$ cat config.mk
export PLATFORM = asap7
export DESIGN_NAME = button_reader
export DESIGN_NICKNAME = d
export VERILOG_FILES = /design/src/rtl/button_reader.sv
export SDC_FILE = /design/constraint.sdc
export NUM_CORES = 1
export LEC_CHECK = 0
export ABC_AREA = 1
export ABC_CLOCK_PERIOD_IN_PS = 500
export BUFFER_PORTS_ARGS = -buffer_cell BUFx2_ASAP7_75t_R
export CORE_MARGIN = 0.5
export CORE_UTILIZATION = 55
export CORNER = BC
export CTS_BUF_LIST = BUFx8_ASAP7_75t_R
export DETAILED_ROUTE_END_ITERATION = 10
export MAX_ROUTING_LAYER = M5
export PLACE_DENSITY = 0.75
export SYNTH_ARGS = -nofsm -noshare
export SYNTH_HDL_FRONTEND = slang
export SYNTH_SLANG_ARGS = --single-unit
$ cat constraint.sdc
# times in ps, capacitances in fF
create_clock -name clk -period 500 [get_ports clk]
set_input_delay 100 -clock clk [delete_from_list [all_inputs] [get_ports clk]]
set_output_delay 100 -clock clk [all_outputs]
set_load 2 [all_outputs]
$ cat src/rtl/button_reader.sv
// button_reader: two-flop synchroniser, per-channel debounce on a shared slow tick,
// press/release pulses and a small change-event queue. `release` is a reserved word, so that port is `released`.
module button_reader #(
    parameter int tick_div   = 50000,
    parameter int stable_n   = 8,
    parameter int fifo_depth = 4
) (
    input  logic        clk,
    input  logic        rst_n,
    input  logic [7:0]  btn_n,
    output logic [7:0]  state,
    output logic [7:0]  press,
    output logic [7:0]  released,
    output logic        evt_valid,
    input  logic        evt_ready,
    output logic [15:0] evt_data,
    output logic        evt_overflow
);
    localparam int pw = $clog2(tick_div);
    localparam int cw = $clog2(stable_n + 1);
    localparam int aw = $clog2(fifo_depth);
    localparam logic [aw:0] full_lvl = fifo_depth[aw:0];

    logic [7:0]          sync1, sync2;
    logic [7:0]          sample;
    logic [pw-1:0]       pre_q;
    logic                tick;
    logic [7:0][cw-1:0]  cnt_q, cnt_d;
    logic [7:0]          state_d, press_d, rel_d;

    logic [15:0]         mem [fifo_depth];
    logic [aw-1:0]       wr_ptr, rd_ptr;
    logic [aw:0]         count;
    logic                push, pop, full, accept;

    assign sample = ~sync2;
    assign tick   = (pre_q == pw'(tick_div - 1));

    always_ff @(posedge clk) begin
        if (!rst_n) begin
            sync1 <= 8'hFF;
            sync2 <= 8'hFF;
            pre_q <= '0;
        end else begin
            sync1 <= btn_n;
            sync2 <= sync1;
            pre_q <= tick ? '0 : pre_q + pw'(1);
        end
    end

    // A channel only moves after stable_n consecutive ticks that disagree with its current level.
    always_comb begin
        state_d = state;
        press_d = '0;
        rel_d   = '0;
        cnt_d   = cnt_q;
        for (int i = 0; i < 8; i++) begin
            if (tick) begin
                if (sample[i] == state[i]) begin
                    cnt_d[i] = '0;
                end else if (cnt_q[i] + cw'(1) == cw'(stable_n)) begin
                    cnt_d[i]   = '0;
                    state_d[i] = sample[i];
                    press_d[i] = sample[i];
                    rel_d[i]   = ~sample[i];
                end else begin
                    cnt_d[i] = cnt_q[i] + cw'(1);
                end
            end
        end
    end

    always_ff @(posedge clk) begin
        if (!rst_n) begin
            cnt_q    <= '0;
            state    <= '0;
            press    <= '0;
            released <= '0;
        end else begin
            cnt_q    <= cnt_d;
            state    <= state_d;
            press    <= press_d;
            released <= rel_d;
        end
    end

    assign push      = |(press_d | rel_d);
    assign evt_valid = (count != '0);
    assign pop       = evt_valid && evt_ready;
    assign full      = (count == full_lvl);
    // When full, a same-edge pop frees the head slot, which is exactly where wr_ptr points.
    assign accept    = push && (!full || pop);
    assign evt_data  = mem[rd_ptr];

    always_ff @(posedge clk) begin
        if (accept) begin
            mem[wr_ptr] <= {state_d, press_d | rel_d};
        end
    end

    always_ff @(posedge clk) begin
        if (!rst_n) begin
            wr_ptr       <= '0;
            rd_ptr       <= '0;
            count        <= '0;
            evt_overflow <= 1'b0;
        end else begin
            if (accept) begin
                wr_ptr <= wr_ptr + aw'(1);
            end
            if (pop) begin
                rd_ptr <= rd_ptr + aw'(1);
            end
            if (accept && !pop) begin
                count <= count + (aw+1)'(1);
            end else if (!accept && pop) begin
                count <= count - (aw+1)'(1);
            end
            if (push && !accept) begin
                evt_overflow <= 1'b1;
            end
        end
    end

endmodule

==> out/qor.txt, run 1 <==
xor/xnor share of the synthesized area = 1.36%
Slew @ Worst Pin = 162 ps
Mapped Nets = 831
I/O Buffers = 52
All-Layer GR Usage = 12.9%
global-route wire length before repair = 2900 um
Final Setup Violations = 0
die boundary width = 14.9 um
Int Power = 0.748 mW
antenna viol nets, final = 0
RSZ-0062 raised after global routing = false
top-count cell post-synth = DFFHQNx1
Starting Density = 55.8%
area delta synth->final = 7.76%
DR vias/cell = 6.74
synth unique cells = 33
Yosys top cell area share = 44.4%
synth warn = 1
Sw Pwr = 0.286 mW
H-tree levels = 4
Ports = 53
routed wl M4 = 102 um
share of post-route cells with drive strength above 1 = 19.1%
Crit Path Category = reg -> reg
worst hold slack = 28.2 ps
Peak VDD IR = 3.16 mV
post-CTS setup buffers = 0
crit path capture = wr_ptr[1]$_SDFFE_PN0P_
fin crit share = 83.5%
vias in the first global route = 6,448
Synth area leader = DFFHQNx1
Inst Count DP = 943
power share of the clock group = 36.2%
CP startpoint = pre_q[0]$_SDFF_PP0_
die height = 14.9 um
CTS root buf = BUFx8
Congestion Overflow GR = 0
Sw Share = 27.7%
Logic pwr share = 14.0%
leak pwr = 74.8 nW
core box area = 190 um^2
Flop pwr share = 49.8%
final hold vios = 0
critical path launch point type = register
adder-cell area share of the yosys netlist = 0%
fill count = 1,003
WL per Instance = 1.76 um
largest net degree at the start of global routing = 48
Simple-Gate Fraction of Synth Area = 25.6%
synth top area cells = DFFHQNx1 (44%), AO21x1 (9.5%), NAND2x1 (7.5%), OAI21x1 (7.0%), NOR2x1 (5.7%)
clock skew = 3.87 ps
Layout Cells excl Fill = 975
Die ar. = 222 um^2
critical path, cell by cell = NOR2x2 > NAND3x2 > NOR2x2 > INVx2 > NOR2x2 > NAND3x1 > NAND2x1 > NOR2x1 > AOI21x1 > NAND2x2 > INVx3 > NAND2x2 > AND3x1
Inserted Diodes = 0
commonest register cell after synthesis = DFFHQNx1
worst skew pair latency = 49 ps
largest family of logic cells by synthesized area = simple AND/OR/NAND/NOR gates
drt pass-1 iters = 3
Clock Tree Buf Depth = 2
Vias = 6,571
CTS Sinks = 162
FMAX = 2390 MHz
Setup crit end kind = register
Post-CTS Hold Buffers = 0
final wirelength = 1720 um
cell area after layout = 115 um^2
status = finished clean
critical path's largest stage delay = 50 ps
total CTS buffers = 17
Seq/Total Area, Yosys = 44.4%
Cells after Synth = 820
PD cells = 9030 nW/um^2
WP data required = 539 ps
asr flop ratio synth = 0%
setup TNS = 0 ps
Crit Path Max Fanout = 28
Slew headroom = 49.2%
FF-to-FF End = wr_ptr[1]$_SDFFE_PN0P_
post-route DRC violation count = 0
clock period minus worst slack = 418 ps
HP Class = reg -> reg
Reg2Reg Depth = 13
Yosys reg bits = 162
DP HPWL = 1280 um
DR iter-0 viols = 138
CP most frequent cell = NOR2x2
Mapped Area = 106 um^2
cell area after placement = 110 um^2
r2r setup slk = 82 ps
Compound-Gate Fraction of Synth Area = 20.9%
wl on M2 = 662 um
cell row count = 51
post-CTS sizing = 0
Worst R2R Start = pre_q[0]$_SDFF_PP0_
WL M3 = 919 um
max-cap check violation count = 0
Max Slew Vio Count = 0
Final GP Congestion = 0.593
slowest CP cell = DFFHQNx1
net count reported at finish = 871
CTS tree = done
WP data arrival = 456 ps
Reg clk slew, reported paths = 14 ps
Commonest cells post-synth = DFFHQNx1 (162), AO21x1 (115), INVx1 (109), NAND2x1 (91), NOR2x1 (69)
syn_area_per_cell = 0.130 um^2
layout make-up:
cell class	instances	area, um^2	share of cell area [%]
Clock buffer	19	3.32	2.90
Clock inverter	13	1.05	0.916
Inverter	111	4.90	4.28
Multi-Input combinational cell	511	50.8	44.4
Sequential cell	162	47.2	41.2
Tap cell	102	2.97	2.60
Timing Repair Buffer	57	4.23	3.69
stage by stage:
step           power (mW)  setup WS [ps]  util [%]
4_1_cts              1.04           89.8      60.2
5_1_grt              1.06           67.0      60.2
6_report             1.03           82.4      60.2
3_3_place_gp        0.676            103      57.9
3_5_place_dp        0.678           89.8      57.9
2_1_floorplan       0.657            206         -
worst min-delay path by stage:
stage                              from                  end  depth (start not counted)
finish              sync1[5]$_SDFF_PN1_  sync2[5]$_SDFF_PN1_                          1
global route        sync1[5]$_SDFF_PN1_  sync2[5]$_SDFF_PN1_                          1
CTS                 sync1[1]$_SDFF_PN1_  sync2[1]$_SDFF_PN1_                          1
detailed placement  sync1[1]$_SDFF_PN1_  sync2[1]$_SDFF_PN1_                          1
global placement    sync1[0]$_SDFF_PN1_  sync2[0]$_SDFF_PN1_                          1
floorplan           sync1[0]$_SDFF_PN1_  sync2[0]$_SDFF_PN1_                          1
layout by cell type, fill, tap and decap left out, drive strengths merged:
cell and count:
AND2 25, AND3 44, AND4 16, AO21 115, AO221 2, AOI21 8, AOI211 4, AOI22 1
BUF 76, DFFHQN 162, INV 124, NAND2 94, NAND3 18, NOR2 73, NOR3 2, OA21 22
OA211 3, OAI21 64, OR2 8, OR4 1, OR5 2, XOR2 9
sequential cells by signal, summed over array words and instances, names as in the netlist, named ones only:
| register | count |
|---|---|
| state | 8 |
| press | 8 |
| sync1 | 8 |
| rd_ptr | 2 |
| mem | 64 |
| cnt_q | 32 |
| evt_overflow | 1 |
| released | 8 |
| wr_ptr | 2 |
| sync2 | 8 |
| count | 3 |
| pre_q | 16 |
metal layers:
metal,global-route usage (%),part of all wire (%)
M2,21.6,39
M7,-,0
M3,21.2,53
M6,-,0
M5,2.59,2.0
M4,2.65,5.9
kinds of logic after synthesis:
group | after synthesis
buffers and inverters | 147
AND/OR/NAND/NOR | 283
XOR/XNOR | 9
AO/OA/AOI/OAI | 219
flip-flops | 162
power groups by stage:
stage          combinational [mW]  clock, mW  sequential, mW
6_report                    0.145      0.374           0.515
5_1_grt                     0.153      0.391           0.515
4_1_cts                     0.146      0.376           0.515
3_5_place_dp                0.146          0           0.532
3_3_place_gp                0.144          0           0.531
2_1_floorplan               0.127          0           0.531
critical path: cells and delay by family, from the launching register on:
family                 cells  cell delay, ps
AOI/OAI and AO/OA          1              30
buffers and inverters      2              37
DFF                        1              50
and+or+nand+nor           10             272
Note: power is estimated with default switching activity, not from simulation.
==> run 2, diff against run 1 <==
--- a/config.mk
+++ b/config.mk
@@ -6,7 +6,7 @@
 export NUM_CORES = 1
 export LEC_CHECK = 0
 export ABC_AREA = 1
-export ABC_CLOCK_PERIOD_IN_PS = 500
+export ABC_CLOCK_PERIOD_IN_PS = 406
 export BUFFER_PORTS_ARGS = -buffer_cell BUFx2_ASAP7_75t_R
 export CORE_MARGIN = 0.5
 export CORE_UTILIZATION = 55
==> constraint.sdc (replaced) <==
# times in ps, capacitances in fF
create_clock -name clk -period 406 [get_ports clk]
set_input_delay 81.2 -clock clk [delete_from_list [all_inputs] [get_ports clk]]
set_output_delay 81.2 -clock clk [all_outputs]
set_load 2 [all_outputs]
==> run 2 against run 1 <==
  * Die area unchanged
  * First-iteration DRC count down 5.8%
  * Sequential share of layout area down 0.14 points
  * Setup slack worse by 32 ps
  * Sequential power up 23%
  * Critical path type unchanged
  * Utilization up 0.20 points
==> out/qor.txt, run 2 (synthesis gave the netlist of run 1 again) <==
clock skew = 4.07 ps
post-CTS setup buffers = 0
die boundary width = 14.9 um
Buf/Inv on CP = 2
post-route DRC violation count = 0
critical path, cell by cell = NOR2x2 > NAND3x2 > NOR2x2 > BUFx3 > NAND2x2 > NOR2x1 > NAND2x1 > NAND2x1 > NOR2x1 > AOI21x1 > NAND2x2 > INVx3 > NAND2x2 > AND3x1
Crit Path Max Fanout = 17
Final Setup Violations = 0
critical path's largest stage delay = 48 ps
leak pwr = 75.4 nW
Biggest register = mem
worst skew pair latency = 48 ps
total CTS buffers = 17
FF-to-FF End = wr_ptr[1]$_SDFFE_PN0P_
cell row count = 51
FMAX = 2820 MHz
fin crit share = 87.5%
core box area = 190 um^2
global-route wire length before repair = 2960 um
WP data required = 445 ps
most frequent cells in the layout = DFFHQNx1 (162), AO21x1 (115), INVx1 (111)
DR vias/cell = 6.83
status = finished clean
antenna viol nets, final = 0
final wirelength = 1750 um
Setup crit end kind = register
Vias = 6,703
top flop regs = mem: 64 flops, cnt_q: 32 flops, pre_q: 16 flops
drt pass-1 iters = 4
Peak VDD IR = 4.35 mV
PD cells = 10,900 nW/um^2
crit-path leading delay family = simple AND/OR/NAND/NOR gates
critical path launch point type = register
Max Slew Vio Count = 0
area delta synth->final = 8.12%
Slew headroom = 61.9%
DR iter-0 viols = 130
setup TNS = 0 ps
I/O Buffers = 52
Crit Path Category = reg -> reg
commonest non-fill, non-tap cell in the layout = DFFHQNx1
share of post-route cells with drive strength above 1 = 19.6%
Hold Path Stages = 1
Reg2Reg Depth = 14
worst hold endpoint = sync2[1]$_SDFF_PN1_
Final GP Congestion = 0.585
net count reported at finish = 879
clock period minus worst slack = 355 ps
WL per Instance = 1.78 um
All-Layer GR Usage = 13.1%
min-delay src = sync1[1]$_SDFF_PN1_
max-cap check violation count = 0
Power, Total = 1.25 mW
r2r setup slk = 51 ps
RSZ-0062 raised after global routing = false
CTS root buf = BUFx8
flip-flop count of the largest register after layout = 64
Post-CTS Hold Buffers = 0
die height = 14.9 um
Worst R2R Start = pre_q[0]$_SDFF_PP0_
vias in the first global route = 6,607
Clock Tree Buf Depth = 2
largest net degree at the start of global routing = 47
slowest CP cell = DFFHQNx1
CP most frequent cell = NAND2x2
Die ar. = 222 um^2
Starting Density = 55.8%
H-tree levels = 4
CTS Sinks = 162
Congestion Overflow GR = 0
CTS tree = done
Slew @ Worst Pin = 122 ps
final hold vios = 0
HP Class = reg -> reg
WP data arrival = 394 ps
final core occ = 60.4%
Reg clk slew, reported paths = 14 ps
Inserted Diodes = 0
DP HPWL = 1280 um
Ports = 53
post-CTS sizing = 0
==> run 2: cell types whose count changed in the layout (fill, tap and decap cells not counted) <==
cell / delta
INVx6: -1
INVx1: +1
INVx4: -2
BUFx3: +7
BUFx8: -1
INVx3: +2
BUFx6f: +1
INVx5: -1
==> run 2: how the worst max path moves through the flow <==
stage	startpoint	end	slack (ps)	cells past startpoint
2_1_floorplan	pre_q[0]$_SDFF_PP0_	mem[1][1]$_DFFE_PP_	112	14
3_5_place_dp	pre_q[0]$_SDFF_PP0_	wr_ptr[1]$_SDFFE_PN0P_	54	14
5_1_grt	pre_q[0]$_SDFF_PP0_	wr_ptr[1]$_SDFFE_PN0P_	38	14
6_report	pre_q[0]$_SDFF_PP0_	wr_ptr[1]$_SDFFE_PN0P_	51	14
4_1_cts	pre_q[0]$_SDFF_PP0_	wr_ptr[1]$_SDFFE_PN0P_	57	14
3_3_place_gp	pre_q[0]$_SDFF_PP0_	wr_ptr[1]$_SDFFE_PN0P_	63	14
==> run 2: final cells by class <==
class | count | area [um^2]
repair buffers | 65 | 4.99
fillers | 957 | 75.4
flip-flops and latches | 162 | 47.2
clock buffers | 18 | 3.15
clock inverters | 12 | 0.846
multi-input cells | 511 | 50.8
inverters | 111 | 4.90
well taps | 102 | 2.97
==> run 2: power breakdown <==
| part | leakage [nW] | switching, mW | internal (mW) | total [mW] |
|---|---|---|---|---|
| sequential | 23.7 | 0.00997 | 0.622 | 0.632 |
| clock | 3.29 | 0.220 | 0.213 | 0.432 |
| combinational | 48.4 | 0.113 | 0.0752 | 0.188 |
==> run 2: per-stage QoR <==
step | hold WS [ps] | instance area (um^2) | std cells | worst slack (ps)
detailed placement | 30.6 | 111 | 951 | 54.4
floorplan | 30.4 | 106 | 820 | 112
global route | 30.7 | 115 | 981 | 37.5
CTS | 29.8 | 115 | 981 | 56.9
finish | 29.4 | 115 | 981 | 50.8
global placement | 30.5 | 111 | 951 | 63.4
==> run 2: layer usage <==
layer	share of wire, %	GRT usage, %	wire length [um]	up-vias
M1	-	-	-	2751
M2	40	22.1	692	3613
M3	52	21.4	914	277
M4	5.7	2.66	99	62
M5	2.2	2.55	39	0
M6	0	-	0	0
M7	0	-	0	-
==> run 2: worst register-to-register path, stage delays in order, from the launching register on <==
cell and delay (ps):
DFFHQNx1 48, NOR2x2 19, NAND3x2 19, NOR2x2 13
BUFx3 29, NAND2x2 29, NOR2x1 17, NAND2x1 20
NAND2x1 11, NOR2x1 13, AOI21x1 14, NAND2x2 19
INVx3 19, NAND2x2 46, AND3x1 29
==> run 3, diff against run 2 <==
--- a/config.mk
+++ b/config.mk
@@ -8,13 +8,15 @@
 export ABC_AREA = 1
 export ABC_CLOCK_PERIOD_IN_PS = 406
 export BUFFER_PORTS_ARGS = -buffer_cell BUFx2_ASAP7_75t_R
+export CELL_PAD_IN_SITES_DETAIL_PLACEMENT = 0
+export CELL_PAD_IN_SITES_GLOBAL_PLACEMENT = 1
 export CORE_MARGIN = 0.5
-export CORE_UTILIZATION = 55
+export CORE_UTILIZATION = 50
 export CORNER = BC
 export CTS_BUF_LIST = BUFx8_ASAP7_75t_R
 export DETAILED_ROUTE_END_ITERATION = 10
 export MAX_ROUTING_LAYER = M5
-export PLACE_DENSITY = 0.75
+export PLACE_DENSITY = 0.91
 export SYNTH_ARGS = -nofsm -noshare
 export SYNTH_HDL_FRONTEND = slang
 export SYNTH_SLANG_ARGS = --single-unit
==> run 3 against run 2 <==
  * Critical path depth unchanged
  * Sequential power about the same
  * Via count shrank 1.2%
  * Count of clock-buffer cells in the layout grew 1
  * Utilization is 5.0 points lower
  * Final cell count increased by 0.41%
  * Setup slack got worse by 18 ps
  * Maximum frequency is 4.9% lower
  * Cell area is 0.11% higher
  * Critical endpoint unchanged
  * Highest routed layer unchanged
==> out/qor.txt, run 3 (synthesis gave the netlist of run 1 again) <==
share of post-route cells with drive strength above 1 = 19.3%
area delta synth->final = 8.24%
Biggest register = mem
Buf/Inv on CP = 2
critical path's largest stage delay = 48 ps
Final Setup Violations = 0
WL per Instance = 1.76 um
post-CTS setup buffers = 0
min-delay src = sync1[5]$_SDFF_PN1_
Vias = 6,621
RSZ-0062 raised after global routing = false
die boundary width = 15.6 um
Reg2Reg Depth = 14
die height = 15.6 um
Setup crit end kind = register
DP HPWL = 1250 um
Congestion Overflow GR = 0
Worst R2R Start = pre_q[0]$_SDFF_PP0_
post-CTS sizing = 0
Crit Path Category = reg -> reg
critical path, cell by cell = NOR2x2 > NAND3x2 > NOR2x2 > BUFx3 > NAND2x2 > NOR2x1 > NAND2x1 > NAND2x1 > NOR2x1 > AOI21x1 > NAND2x2 > INVx3 > NAND2x2 > AND3x1
Inserted Diodes = 0
final core occ = 55.4%
cell area after placement = 111 um^2
PD cells = 10,900 nW/um^2
H-tree levels = 4
Slew headroom = 62.2%
final hold vios = 0
fin crit share = 92.0%
Crit Path Max Fanout = 17
commonest non-fill, non-tap cell in the layout = DFFHQNx1
Ports = 53
Slew @ Worst Pin = 121 ps
most frequent cells in the layout = DFFHQNx1 (162), AO21x1 (115), INVx1 (113)
fill count = 1,116
CP Depth = 14
CTS tree = done
Peak VDD IR = 3.57 mV
WP data arrival = 413 ps
FMAX = 2680 MHz
Die ar. = 243 um^2
WP data required = 446 ps
Max Slew Vio Count = 0
leak pwr = 75.3 nW
FF-to-FF End = wr_ptr[1]$_SDFFE_PN0P_
CTS root buf = BUFx8
Clock Tree Buf Depth = 2
vias in the first global route = 6,048
DR vias/cell = 6.72
Reg clk slew, reported paths = 13 ps
net count reported at finish = 877
setup TNS = 0 ps
Setup WS post-layout = 32.6 ps
r2r setup slk = 33 ps
worst hold endpoint = sync2[5]$_SDFF_PN1_
CTS Sinks = 162
status = finished clean
largest net degree at the start of global routing = 47
Final GP Congestion = 0.577
Hold Path Stages = 1
core box area = 208 um^2
top flop regs = mem: 64 flops, cnt_q: 32 flops, pre_q: 16 flops
Starting Density = 51.1%
critical path launch point type = register
pre-CTS WS = 35.0 ps
All-Layer GR Usage = 11.6%
antenna viol nets, final = 0
HP Class = reg -> reg
drt pass-1 iters = 2
final wirelength = 1730 um
clock period minus worst slack = 373 ps
post-route DRC violation count = 0
flip-flop count of the largest register after layout = 64
DR iter-0 viols = 115
Post-CTS Hold Buffers = 0
global-route wire length before repair = 2820 um
total CTS buffers = 17
clock skew = 4.10 ps
worst hold slack = 30.5 ps
cell row count = 53
I/O Buffers = 52
CP most frequent cell = NAND2x2
cell area after layout = 115 um^2
max-cap check violation count = 0
crit-path leading delay family = simple AND/OR/NAND/NOR gates
worst skew pair latency = 48 ps
slowest CP cell = DFFHQNx1
## run 3: cell count changes in the layout (fill, tap and decap cells not counted)
cell,delta
INVx3,-1
BUFx8,+1
BUFx3,-2
INVx1,+2
## run 3: how the worst max path moves through the flow
stage / from / to / slack (ps)
final: pre_q[0]$_SDFF_PP0_ / wr_ptr[1]$_SDFFE_PN0P_ / 33
after global routing: pre_q[0]$_SDFF_PP0_ / wr_ptr[1]$_SDFFE_PN0P_ / 21
after CTS: pre_q[0]$_SDFF_PP0_ / wr_ptr[1]$_SDFFE_PN0P_ / 39
after detailed placement: pre_q[0]$_SDFF_PP0_ / wr_ptr[1]$_SDFFE_PN0P_ / 35
after global placement: pre_q[0]$_SDFF_PP0_ / wr_ptr[1]$_SDFFE_PN0P_ / 41
after floorplan: pre_q[0]$_SDFF_PP0_ / mem[1][1]$_DFFE_PP_ / 112
## run 3: final cells by class
type | instances | area (um^2) | share of cell area, %
clock buffers | 19 | 3.32 | 2.89
clock inverters | 13 | 0.860 | 0.748
inverters | 111 | 4.90 | 4.26
multi-input cells | 511 | 50.8 | 44.2
flip-flops and latches | 162 | 47.2 | 41.1
well taps | 106 | 3.09 | 2.69
repair buffers | 63 | 4.81 | 4.18
## run 3: layer usage
| layer | up-vias | GRT usage (%) | routed length (um) |
|---|---|---|---|
| M7 | - | - | 0 |
| M6 | 0 | - | 0 |
| M5 | 0 | 2.47 | 37 |
| M4 | 45 | 2.19 | 111 |
| M3 | 249 | 16.9 | 821 |
| M2 | 3578 | 22.1 | 759 |
| M1 | 2749 | - | - |
## run 3: stage by stage
stage          cells  power (mW)
2_1_floorplan    820       0.810
3_3_place_gp     953       0.838
3_5_place_dp     953       0.837
4_1_cts          985        1.27
5_1_grt          985        1.29
6_report         985        1.26
## run 3: power breakdown
group          leakage, nW  internal, mW  switching [mW]
combinational         48.2        0.0731           0.110
sequential            23.7         0.623          0.0105
clock                 3.43         0.223           0.220
total                 75.3         0.919           0.341
